File: src/rtl/stg_pkg.sv
// Shared stage definitions: player hit-controller state encoding and the
// lives/iframe defaults also consumed by the HUD.
package stg_pkg;

    typedef enum logic [1:0] {
        ST_ALIVE     = 2'd0,
        ST_HIT       = 2'd1,
        ST_INVULN    = 2'd2,
        ST_GAME_OVER = 2'd3
    } player_state_e;

    localparam int unsigned LIVES_W            = 3;
    localparam int unsigned FRAME_CNT_W        = 8;
    localparam int unsigned IFRAME_W           = 8;
    localparam int unsigned LIVES_INIT_DEFAULT = 3;
    localparam int unsigned IFRAMES_DEFAULT    = 120;

endpackage

File: src/rtl/frame_overlap_latch.sv
// Accumulates player/enemy pixel overlap across a frame; overlap_eval is the
// frame's verdict, valid in the frame_tick cycle (includes that cycle's pixel).
module frame_overlap_latch (
    input  logic clk,
    input  logic reset,
    input  logic frame_tick,
    input  logic video_on,
    input  logic player_on,
    input  logic enemy_on,
    input  logic bullet_on,
    output logic overlap_eval
);

    logic overlap_now;
    logic overlap_flag_q, overlap_flag_d;

    always_comb begin
        overlap_now    = video_on & player_on & (enemy_on | bullet_on);
        overlap_eval   = overlap_flag_q | overlap_now;
        overlap_flag_d = frame_tick ? 1'b0 : overlap_eval;
    end

    always_ff @(posedge clk or posedge reset) begin
        if (reset) begin
            overlap_flag_q <= 1'b0;
        end else begin
            overlap_flag_q <= overlap_flag_d;
        end
    end

endmodule

File: src/rtl/player_hit_ctrl.sv
// Player hit resolution: lives, invincibility frames, blink and game-over.
// PLAYER_GOD_MODE_EN: hits still register but never cost a life.
module player_hit_ctrl
    import stg_pkg::*;
#(
    parameter int unsigned LIVES_INIT  = LIVES_INIT_DEFAULT,
    parameter int unsigned IFRAMES     = IFRAMES_DEFAULT,
    parameter int unsigned BLINK_SHIFT = 3
) (
    input  logic               clk,
    input  logic               reset,
    input  logic               frame_tick,
    input  logic               video_on,
    input  logic               player_on,
    input  logic               enemy_on,
    input  logic               bullet_on,
    input  logic               restart,
    output logic [LIVES_W-1:0] lives,
    output logic               hit_pulse,
    output logic               invincible,
    output logic               player_visible,
    output logic               game_over
);

    localparam logic [LIVES_W-1:0]  LIVES_RST  = LIVES_W'(LIVES_INIT);
    localparam logic [IFRAME_W-1:0] IFRAMES_LD = IFRAME_W'(IFRAMES);

    player_state_e          state_q, state_d;
    logic [LIVES_W-1:0]     lives_q, lives_d;
    logic [IFRAME_W-1:0]    iframe_cnt_q, iframe_cnt_d;
    logic [FRAME_CNT_W-1:0] frame_cnt_q, frame_cnt_d;
    logic                   overlap_eval;

    frame_overlap_latch u_overlap (
        .clk          (clk),
        .reset        (reset),
        .frame_tick   (frame_tick),
        .video_on     (video_on),
        .player_on    (player_on),
        .enemy_on     (enemy_on),
        .bullet_on    (bullet_on),
        .overlap_eval (overlap_eval)
    );

    always_comb begin
        state_d      = state_q;
        lives_d      = lives_q;
        iframe_cnt_d = iframe_cnt_q;
        frame_cnt_d  = frame_cnt_q + {{(FRAME_CNT_W-1){1'b0}}, frame_tick};

        case (state_q)
            ST_ALIVE: begin
                if (frame_tick && overlap_eval) state_d = ST_HIT;
            end
            ST_HIT: begin
`ifdef PLAYER_GOD_MODE_EN
                iframe_cnt_d = IFRAMES_LD;
                state_d      = ST_INVULN;
`else
                if (lives_q <= LIVES_W'(1)) begin
                    lives_d = '0;
                    state_d = ST_GAME_OVER;
                end else begin
                    lives_d      = lives_q - LIVES_W'(1);
                    iframe_cnt_d = IFRAMES_LD;
                    state_d      = ST_INVULN;
                end
`endif
            end
            ST_INVULN: begin
                // Leaving on the last tick skips that frame's overlap verdict.
                if (frame_tick) begin
                    iframe_cnt_d = iframe_cnt_q - IFRAME_W'(1);
                    if (iframe_cnt_q <= IFRAME_W'(1)) state_d = ST_ALIVE;
                end
            end
            ST_GAME_OVER: begin
                if (restart) begin
                    state_d      = ST_ALIVE;
                    lives_d      = LIVES_RST;
                    iframe_cnt_d = '0;
                end
            end
            default: state_d = ST_ALIVE;
        endcase
    end

    always_ff @(posedge clk or posedge reset) begin
        if (reset) begin
            state_q      <= ST_ALIVE;
            lives_q      <= LIVES_RST;
            iframe_cnt_q <= '0;
            frame_cnt_q  <= '0;
        end else begin
            state_q      <= state_d;
            lives_q      <= lives_d;
            iframe_cnt_q <= iframe_cnt_d;
            frame_cnt_q  <= frame_cnt_d;
        end
    end

    always_comb begin
        lives          = lives_q;
        hit_pulse      = (state_q == ST_HIT);
        invincible     = (state_q == ST_INVULN);
        game_over      = (state_q == ST_GAME_OVER);
        player_visible = !game_over && (!invincible || !frame_cnt_q[BLINK_SHIFT]);
    end

endmodule

File: config.mk
export PLATFORM = ihp-sg13g2
export DESIGN_NAME = player_hit_ctrl
export DESIGN_NICKNAME = d
export VERILOG_FILES = /design/src/rtl/stg_pkg.sv /design/src/rtl/frame_overlap_latch.sv /design/src/rtl/player_hit_ctrl.sv
export SDC_FILE = /design/constraint.sdc
export NUM_CORES = 1
export LEC_CHECK = 0
export ABC_AREA = 1
export BUFFER_PORTS_ARGS = -buffer_cell sg13g2_buf_2
export CORE_AREA = 18 18 81 84
export DETAILED_ROUTE_END_ITERATION = 10
export DIE_AREA = 0 0 99 102
export GPL_ROUTABILITY_DRIVEN = 0
export GPL_TIMING_DRIVEN = 0
export PLACE_DENSITY = 0.68
export RECOVER_POWER = 50
export SYNTH_ARGS = -nofsm -noshare
export SYNTH_HDL_FRONTEND = slang
export SYNTH_SLANG_ARGS = --single-unit
File: constraint.sdc
create_clock -name clk -period 0.9 [get_ports clk]
set_input_delay 0.045 -clock clk [delete_from_list [all_inputs] [get_ports clk]]
set_output_delay 0.045 -clock clk [all_outputs]
set_load 0.02 [all_outputs]
## Word-level counts from Yosys, hierarchy flattened

Index checks and enable logic that the tools add are counted.

| storage, ports and cells | value |
|---|---|
| register bits after elaboration | 22 |
| output and inout port bits | 7 |
| logic and storage cells | 48 |

| cells by class | value |
|---|---|
| add/subtract/negate cells | 3 |
| magnitude comparators | 2 |
| equal/unequal tests | 8 |
| muxes and demuxes | 14 |
| bitwise operators | 4 |
| reductions and logical operators | 12 |

Operator list:

| operator | count |
|---|---|
| 8-bit two-way mux | 3 |
| 8-bit case mux with 3 select lines | 1 |
| 8-bit by 1-bit adder with 8-bit output | 1 |
| 8-bit by 1-bit <= comparator with 1-bit output, second input constant | 1 |
| 2-bit two-way mux | 4 |
| 2-bit inequality test, second input constant | 4 |
| 2-bit case mux with 4 select lines | 1 |
| 4-bit AND reduction | 2 |
| 8-bit by 1-bit subtractor with 8-bit output, second input constant | 1 |
| 3-bit two-way mux | 2 |
| 3-bit case mux with 2 select lines | 1 |
| 2-bit equality test, second input constant | 2 |
| 3-bit by 1-bit <= comparator with 1-bit output, second input constant | 1 |
| 1-bit zero test | 3 |
| 3-bit nonzero test | 1 |
| 3-bit by 1-bit subtractor with 3-bit output, second input constant | 1 |
| 1-bit AND | 2 |
| 2-bit by 1-bit equality test with 1-bit output, second input constant | 1 |
| 1-bit logical AND | 2 |
| 2-bit zero test | 1 |
| 1-bit two-way mux | 2 |
| 2-bit by 1-bit inequality test with 1-bit output, second input constant | 1 |
| 1-bit OR | 2 |
| 2-bit AND reduction | 1 |
| 2 further kinds | 2 |

## Logic depth before layout (Yosys ltp)

Gate-level depths: netlist of the first run.

| depth | value |
|---|---|
| word-level depth | 6 |
| gate-level depth with buffers | 9 |
| gate-level depth less buffers | 9 |

## Cells and area by module

Synthesis of the first run repeated with hierarchy kept, for this count alone.

| unflattened totals | value |
|---|---|
| cell total of the unflattened synthesis | 126 |
| area, all modules | 1834.3 µm² |

Modules (own cells, without submodules):

| module | times used | cells an instance | area each (µm²) |
|---|---|---|---|
| player_hit_ctrl | 1 | 116 | 1705.5 |
| frame_overlap_latch | 1 | 10 | 128.8 |

## Least setup slack after synthesis of the first run

Ideal clock, no wire load.

| path | value |
|---|---|
| path kind | flip-flop to flip-flop |
| from | reg state_q[1] |
| to | reg iframe_cnt_q[5] |
| library setup time | 0.122 ns |
| arrival time | 0.900 ns |
| slack | -0.122 ns |
| cell stages (with the launch flop) | 10 |
| path buffers | 0 |
| path through | dfrbpq_1 inv_4 nor2_2 inv_2 o21ai_1 nor2_2 inv_4 nor2_2 o21ai_1 nand2_1 |

| between the ends | value |
|---|---|
| word-level cells in the longest chain between the ends | 3 |
| elaborated cells on any way between the ends | 9 |
| those cells by class | eq/ne (6); mux (1); reduce/logical (2) |

Ends and longest elaborated chain:

| what | RTL line | text |
|---|---|---|
| from (decl) | player_hit_ctrl.sv:28 | `player_state_e state_q, state_d;` |
| from (signal assigned) | player_hit_ctrl.sv:95 | `state_q <= state_d;` |
| 2-bit equality test * | - |  |
| named net invincible | player_hit_ctrl.sv:20 | `output logic invincible,` |
| 2-bit inequality test (no source line) / 3-bit nonzero test (equally long branches) | - |  |
| 4-bit AND reduction (no source line) | - |  |
| to (signal assigned) | player_hit_ctrl.sv:97 | `iframe_cnt_q <= iframe_cnt_d;` |
| to (decl) | player_hit_ctrl.sv:30 | `logic [IFRAME_W-1:0] iframe_cnt_q, iframe_cnt_d;` |

Mark *: on every way through the listed nets, which the timed path passes. The rest lies on a longest branch.
A chain may end at the register's enable or synchronous reset.

## Final worst setup path of the first run

| path | value |
|---|---|
| from | reg state_q[1] |
| to | reg iframe_cnt_q[6] |

| between the ends | value |
|---|---|
| word-level cells in the longest chain between the ends | 3 |
| elaborated cells on any way between the ends | 9 |
| those cells by class | eq/ne (6); mux (1); reduce/logical (2) |

Ends and longest elaborated chain:

| what | RTL line | text |
|---|---|---|
| 2-bit by 1-bit equality test with 1-bit output / 2-bit equality test (equally long branches) | player_hit_ctrl.sv:51 | `case (state_q)` |
| 2-bit inequality test (no source line) / 3-bit nonzero test (equally long branches) | - |  |
| 4-bit AND reduction (no source line) | - |  |

Parallel ways exist; a longest one is shown, timed or not.

==> impl_metrics.yaml, run 1 <==
floorplanning:
  die_w_um: 99
  row_count: 17
  dieArea_mm2: 0.0101
  coreArea_mm2: 0.00401
  taps: 0
  fp.dieH_um: 102
  io_pins: 15
  start_util: 0.431
logic_synthesis:
  synthCells: 120
  ys_types: 19
  yosys.area.top_type: "dfrbpq_1"
  ys.warnings.count: 1
  syn_area_mm2: 0.00173
  syn_area_per_cell_um2: 14.4
  synth_seq_cells: 18
  synthDominantCellAreaShare: 0.510
  ys_seq_area_frac: 0.510
  syn_nets: 128
  synth.area.top_cells: "dfrbpq_1 (51%), nand2_1 (9.7%), nor2_1 (8.0%)"
sta:
  whs_ns: 0.0540
  hold_viol: 0
  fin_ws_ns: -0.0955
  setup_violations: 9
  max_slew_margin: 0.910
  drv_fanout: 0
  fin_crit_sh: 1.11
  worst_slew_pin_slew_ns: 0.226
  drv_slew: 0
  finalCriticalPeriod_ns: 0.996
  fmax_mhz: 1000
  rsz0062_at_grt: "yes"
  fin_skew_ns: 0.00907
grt:
  grt.overflow.total: 0
  antenna_found_initial: 0
  grt_max_degree: 9
  grt_pass1_wl_um: 4890
  grt_use_total: 0.0454
  first_global_vias: 852
cells_and_area:
  regArea_um2: 885
  diodes: 0
  fin_area_mm2: 0.00217
  drive_above_1_share: 0.267
  multi_input_area_um2: 773
  syn_to_final_growth_pct: 25.5
  fin_nets: 172
  fillCellCount: 239
  finalNonFillerCells: 165
pwr:
  leakage_nw: 125
  total_power_mw: 2.96
  p_per_area_mw_per_mm2: 1360
  ir_drop_mv: 9.86
clock_network:
  clockBufferDepth: 2
  cts_sinks: 18
  clk_latency_ns: 0.20
  cts_root_buffer: "buf_2"
  numCtsBuffers: 5
  path_clk_slew_ns: 0.06
  cts_tree: "built"
  cts_max_level: 2
route:
  drcViolationCount: 0
  postRouteWirelength_um: 3120
  drt-pass1-iter-count: 4
  viasPerCell: 5.27
  ant_nets: 0
  routed-via-count: 870
  avgRoutedWirePerCell_um: 18.9
  drt-initial-drc-count: 61
worst_setup_path:
  crit_fanout: 6
  required_ns: 0.98
  worst_ep_arrival_time_ns: 1.07
  timing.critical_path.from_type: "flop"
  crit_type: "reg2reg"
  endpoint_kind: "flop"
min_path:
  hold_class: "in2reg"
placement:
  placed_cell_area_mm2: 0.00188
  place_ws_ns: -0.133
  dp.cells: 137
  hpwl_um: 2180
  io_buffers: 14
status:
  outcome: "finished with violations"
  violations: "negative setup slack"
flow_run:
  drv_cap: 0
==> per-layer routing <==
| metal | vias up | wire length (um) | track usage |
|---|---|---|---|
| Metal2 | 373 | 1850 | 0.120 |
| Metal3 | 17 | 1170 | 0.0669 |
| Metal1 | 478 | - | - |
| Metal4 | 2 | 86 | 0 |
| Metal5 | - | 14 | 0 |
==> sequential cells by signal, summed over array words and instances (netlist names) <==
signal / count
frame_cnt_q: 4
iframe_cnt_q: 8
lives: 3
state_q: 2
u_overlap.overlap_flag_q: 1
==> path summary, 6_finish.rpt <==
check	start	to	slack, ns	depth (start not counted)
worst max-delay path	state_q[1]	iframe_cnt_q[6]	-0.1	9
worst min-delay path	frame_tick	frame_cnt_q[1]	0.05	3
worst min register to register	frame_cnt_q[0]	frame_cnt_q[0]	0.29	1
max in group asynchronous	reset	frame_cnt_q[3]	0.42	4
min in group asynchronous	reset	state_q[1]	0.17	3
worst max register to register	state_q[1]	iframe_cnt_q[6]	-0.1	9
==> what timing repair did <==
action / in CTS / in global routing
resized for setup: 5 / 9
hold buffers: 1 / 1
pin swaps: 8 / 6
setup buffers: 17 / 5
hold endpoints to repair: 1 / 1
endpoints found under the setup margin: 9 / 13
cloned: 0 / 0
==> through the flow <==
stage / TNS (ns) / utilization
after floorplan: -0.265 / -
after global placement: -0.580 / 0.463
after detailed placement: -0.538 / 0.469
after CTS: -0.306 / 0.524
after global routing: -1.37 / 0.541
final: -0.664 / 0.541
==> Yosys cell counts <==
master and count:
nand2b_1 1, nor2b_1 7, nand3b_1 1, inv_2 1
nor3_1 1, a22oi_1 1, nor2_1 19, nand3_1 2
nor2_2 4, xor2_1 2, xnor2_1 2, inv_4 3
dfrbpq_1 18, nand2_2 2, nor2b_2 1, o21ai_1 13
a21oi_1 6, inv_1 13, nand2_1 23
==> kinds of logic after synthesis <==
family,after synthesis,synth area share
and+or+nand+nor,61,0.286
AOI/OAI and AO/OA,20,0.106
DFF,18,0.510
buffers and inverters,17,0.0640
xor gates and xnor gates,4,0.0336
==> power breakdown <==
| group | internal [mW] | switching (mW) |
|---|---|---|
| registers | 1.53 | 0.156 |
| clock network | 0.130 | 0.186 |
| logic | 0.433 | 0.528 |
==> worst max-delay path: stages (launching register included) <==
cell      delay [ns]
dfrbpq_2        0.24
inv_4           0.04
nor2_2          0.07
inv_2           0.04
o21ai_1         0.15
nor2_2          0.10
inv_4           0.05
buf_1           0.08
o21ai_1         0.08
nand2_2         0.03
==> final cells by class <==
type                    instances  share of cell area
flip-flops and latches         18               0.408
multi-input cells              85               0.356
repair buffers                 37               0.155
inverters                      17              0.0518
clock buffers                   6              0.0242
clock inverters                 2             0.00502
==> placed cells by master, fill, tap and decap left out, types with 3 or more instances in the layout <==
| cell type | n |
|---|---|
| nand2_2 | 7 |
| dfrbpq_1 | 16 |
| nor2_1 | 17 |
| inv_1 | 14 |
| a21oi_1 | 4 |
| buf_2 | 19 |
| nor2_2 | 6 |
| o21ai_1 | 13 |
| nor2b_1 | 7 |
| buf_1 | 20 |
| inv_4 | 3 |
| nand2_1 | 18 |
Note: power is estimated with default switching activity, not from simulation.
==> inputs of run 2 (changes only) <==
--- a/config.mk
+++ b/config.mk
@@ -10,2 +10,3 @@
 export CORE_AREA = 18 18 81 84
+export CTS_CLUSTER_DIAMETER = 30
 export DETAILED_ROUTE_END_ITERATION = 10
==> constraint.sdc (replaced) <==
create_clock -name clk -period 0.9 [get_ports clk]
set_input_delay 0.09 -clock clk [delete_from_list [all_inputs] [get_ports clk]]
set_output_delay 0.09 -clock clk [all_outputs]
set_load 0.02 [all_outputs]
==> impl_metrics.yaml, run 2 (synthesis gave the netlist of run 1 again) <==
sta:
  fin_setup_tns_ns: -0.652
  max_slew_margin: 0.909
  fin_ws_ns: -0.0914
  fin_skew_ns: 0.00892
  finalCriticalPeriod_ns: 0.991
  rsz0062_at_grt: "yes"
  fmax_mhz: 1010
  worst_slew_pin_slew_ns: 0.228
  drv_fanout: 0
  setup_violations: 9
  fin_crit_sh: 1.10
  drv_slew: 0
  hold_viol: 0
clock_network:
  cts_max_level: 2
  path_clk_slew_ns: 0.06
  cts_hold_buf: 0
  cts_tree: "built"
  numCtsBuffers: 5
  cts_sinks: 18
  clockBufferDepth: 2
  cts_root_buffer: "buf_2"
  clk_latency_ns: 0.20
floorplanning:
  die_w_um: 99
  row_count: 17
  fp.dieH_um: 102
  coreArea_mm2: 0.00401
  taps: 0
  io_pins: 15
  dieArea_mm2: 0.0101
  start_util: 0.431
cells_and_area:
  syn_to_final_growth_pct: 25.5
  layout_commonest_cell: "buf_1"
  drive_above_1_share: 0.280
  largest_reg_flops: 8
  layout_common_cells: "buf_1 (20), buf_2 (18), nand2_1 (17), nor2_1 (17), dfrbpq_1 (16)"
  fin_nets: 171
  finalCoreUtilization: 0.541
  finalNonFillerCells: 164
  diodes: 0
  fin_area_mm2: 0.00217
  regMostFlops: "iframe_cnt_q"
grt:
  first_global_vias: 849
  antenna_found_initial: 0
  grt_use_total: 0.0453
  grt_pass1_wl_um: 4870
  grt_max_degree: 9
  grt.overflow.total: 0
route:
  postRouteWirelength_um: 3120
  drt-initial-drc-count: 74
  routed-via-count: 874
  avgRoutedWirePerCell_um: 19.0
  ant_nets: 0
  drcViolationCount: 0
  viasPerCell: 5.33
  drt-pass1-iter-count: 4
placement:
  placed_cell_area_mm2: 0.00188
  place_ws_ns: -0.133
  io_buffers: 14
  dp.cells: 137
  hpwl_um: 2180
worst_setup_path:
  endpoint_kind: "flop"
  r2r_setup_slack_ns: -0.09
  r2r-end: "iframe_cnt_q[6]"
  crit_path_max_incr_delay_ns: 0.24
  timing.critical_path.from_type: "flop"
  reg2reg_depth: 9
  r2r_start: "state_q[1]"
  worst_ep_arrival_time_ns: 1.07
  crit_start: "state_q[1]"
  crit_type: "reg2reg"
  crit_fanout: 6
  crit_chain: "inv_4 -> nor2_2 -> inv_2 -> o21ai_1 -> nor2_2 -> inv_4 -> buf_1 -> o21ai_1 -> nand2_2"
  cp_slowest_cell: "dfrbpq_2"
  required_ns: 0.98
min_path:
  hp-start: "frame_tick"
  hold_class: "in2reg"
  min_to: "u_overlap.overlap_flag_q"
  hold_path_depth: 2
pwr:
  leakage_nw: 125
  p_per_area_mw_per_mm2: 1370
  ir_drop_mv: 8.77
status:
  violations: "negative setup slack"
  outcome: "finished with violations"
flow_run:
  drv_cap: 0
==> run 2: cell type report <==
cell class                 count  area (um^2)
fill                         240         1840
clock inverter                 2         10.9
clock buffer                   6         52.6
sequential                    18          885
multi-input combinational     85          777
timing repair buffer          36          332
inverter                      17          112
==> run 2: how the worst max path moves through the flow <==
stage / endpoint / slack (ns) / depth (start not counted)
2_1_floorplan: iframe_cnt_q[5] / -0.07 / 9
6_report: iframe_cnt_q[6] / -0.09 / 9
3_5_place_dp: iframe_cnt_q[3] / -0.13 / 9
4_1_cts: iframe_cnt_q[4] / -0.05 / 9
3_3_place_gp: iframe_cnt_q[3] / -0.13 / 9
5_1_grt: iframe_cnt_q[6] / -0.16 / 9
==> run 2: power breakdown <==
group / internal, mW / switching (mW) / total [mW]
Combinational: 0.439 / 0.537 / 0.976
Sequential: 1.53 / 0.157 / 1.68
Clock: 0.129 / 0.185 / 0.315
==> run 2: per-layer routing <==
layer | track usage | part of all wire | wire length, um | up-vias
Metal1 | - | - | - | 477
Metal2 | 0.119 | 0.59 | 1830 | 376
Metal3 | 0.0669 | 0.38 | 1180 | 21
Metal4 | 0 | 0.036 | 111 | 0
Metal5 | 0 | 0 | 0 | -
==> run 2: through the flow <==
stage | power (mW) | hold WS [ns]
finish | 2.97 | 0.0449
global route | 3.16 | 0.0237
CTS | 2.88 | 0.0431
detailed placement | 2.49 | 0.258
global placement | 2.46 | 0.258
floorplan | 2.26 | 0.146
==> run 2: worst max-delay path: cells and delay by family, from the launching register on <==
family / cells / cell delay [ns]
DFF: 1 / 0.24
AOI/OAI and AO/OA: 2 / 0.23
buffers and inverters: 4 / 0.21
and+or+nand+nor: 3 / 0.20
==> run 2: timing repair <==
| action | CTS | global route |
|---|---|---|
| setup endpoints to repair | 9 | 13 |
| setup buffers | 17 | 6 |
| resized for setup | 5 | 13 |
| pin swaps | 8 | 7 |
==> inputs of run 3 (changes only) <==
Clock period 0.9 ns to 0.91 ns, I/O delays scaled along.
==> impl_metrics.yaml, run 3 (synthesis gave the netlist of run 1 again) <==
status:
  outcome: "finished with violations"
  violations: "negative setup slack"
flow_run:
  drv_cap: 0
grt:
  antenna_found_initial: 0
  grt_use_total: 0.0455
  grt_pass1_wl_um: 4900
  grt_max_degree: 9
  first_global_vias: 850
  grt.overflow.total: 0
worst_setup_path:
  required_ns: 1.00
  crit_type: "reg2reg"
  crit_fanout: 6
  r2r-end: "iframe_cnt_q[0]"
  timing.critical_path.from_type: "flop"
  worst_ep_arrival_time_ns: 1.08
  r2r_start: "state_q[1]"
  r2r_setup_slack_ns: -0.08
  endpoint_kind: "flop"
  reg2reg_depth: 9
clock_network:
  cts_tree: "built"
  cts_sinks: 18
  numCtsBuffers: 5
  cts_root_buffer: "buf_2"
  clockBufferDepth: 2
  cts_max_level: 2
  clk_latency_ns: 0.20
  path_clk_slew_ns: 0.06
cells_and_area:
  diodes: 0
  multi_input_area_um2: 780
  largest_reg_flops: 8
  regArea_um2: 887
  regMostFlops: "iframe_cnt_q"
  fin_nets: 172
  layout_common_cells: "buf_1 (21), buf_2 (20), nand2_1 (17), nor2_1 (16), dfrbpq_1 (15)"
  syn_to_final_growth_pct: 25.6
  finalNonFillerCells: 165
  drive_above_1_share: 0.291
  layout_commonest_cell: "buf_1"
  fillCellCount: 234
floorplanning:
  row_count: 17
  die_w_um: 99
  dieArea_mm2: 0.0101
  io_pins: 15
  start_util: 0.431
  coreArea_mm2: 0.00401
  fp.dieH_um: 102
  taps: 0
route:
  routed-via-count: 866
  ant_nets: 0
  postRouteWirelength_um: 3140
  route.metal4.wl_um: 74
  avgRoutedWirePerCell_um: 19.0
  drt-initial-drc-count: 75
  drcViolationCount: 0
  drt-pass1-iter-count: 4
  dr_wl_metal3_um: 1170
  wirelength_metal2_um: 1900
  viasPerCell: 5.25
pwr:
  leakage_nw: 125
  p_per_area_mw_per_mm2: 1360
  ir_drop_mv: 11.3
sta:
  drv_fanout: 0
  fin_ws_ns: -0.0779
  rsz0062_at_grt: "yes"
  drv_slew: 0
  max_slew_margin: 0.909
  hold_viol: 0
  fin_crit_sh: 1.09
  worst_slew_pin_slew_ns: 0.228
  fmax_mhz: 1010
  whs_ns: 0.0463
  setup_violations: 9
  fin_skew_ns: 0.00899
  finalCriticalPeriod_ns: 0.988
placement:
  hpwl_um: 2180
  io_buffers: 14
  dp.cells: 137
min_path:
  min_to: "u_overlap.overlap_flag_q"
  hold_path_depth: 2
  hold_class: "in2reg"
  hp-start: "frame_tick"
run 3: changes by cell type in the layout (fill, tap and decap cells not counted):
cell	delta
nor2_2	+1
dfrbpq_2	+1
buf_2	+2
nor2_1	-1
dfrbpq_1	-1
buf_4	-2
buf_1	+1
run 3: area by class of cell:
class / count / share of cell area
multi-input combinational: 85 / 0.359
clock buffer: 6 / 0.0242
clock inverter: 2 / 0.00501
sequential: 18 / 0.409
timing repair buffer: 37 / 0.151
inverter: 17 / 0.0518
run 3: worst max-delay path, cell delays in order, from the launching register on:
cell and delay (ns):
dfrbpq_2 0.24, inv_4 0.04, nor2_2 0.07, inv_2 0.04, o21ai_1 0.15, buf_1 0.12, buf_1 0.07, nor2_2 0.06
nor2_2 0.06, a21oi_2 0.03
run 3: worst max path at each step:
stage,slack [ns],startpoint,to
finish,-0.08,state_q[1],iframe_cnt_q[0]
global route,-0.15,state_q[1],iframe_cnt_q[4]
CTS,-0.04,state_q[1],iframe_cnt_q[4]
detailed placement,-0.12,state_q[1],iframe_cnt_q[3]
global placement,-0.12,state_q[1],iframe_cnt_q[3]
floorplan,-0.06,state_q[1],iframe_cnt_q[5]
run 3: where the power goes:
group	internal [mW]	switching, mW	total [mW]
combinational	0.438	0.538	0.976
sequential	1.51	0.160	1.67
clock	0.128	0.185	0.313
total	2.08	0.882	2.96
run 3: repair_timing:
action / CTS / global route
pin swaps: 7 / 7
resized for setup: 5 / 13
setup buffers: 16 / 8
endpoints found under the setup margin: 9 / 13
hold buffers: 0 / 0
run 3: per-stage QoR:
stage	total power [mW]	util	cell area (um^2)	worst slack [ns]	setup TNS, ns
finish	2.96	0.542	2170	-0.0779	-0.611
global route	3.14	0.542	2170	-0.148	-1.30
CTS	2.84	0.518	2080	-0.0379	-0.234
detailed placement	2.47	0.469	1880	-0.123	-0.458
global placement	2.43	0.463	1860	-0.115	-0.490
floorplan	2.24	-	1730	-0.0619	-0.225
run 3: routing by layer:
layer | track usage | part of all wire | vias to the layer above
Metal1 | - | - | 478
Metal2 | 0.120 | 0.60 | 373
Metal3 | 0.0669 | 0.37 | 15
Metal4 | 0 | 0.024 | 0
Metal5 | 0 | 0 | -
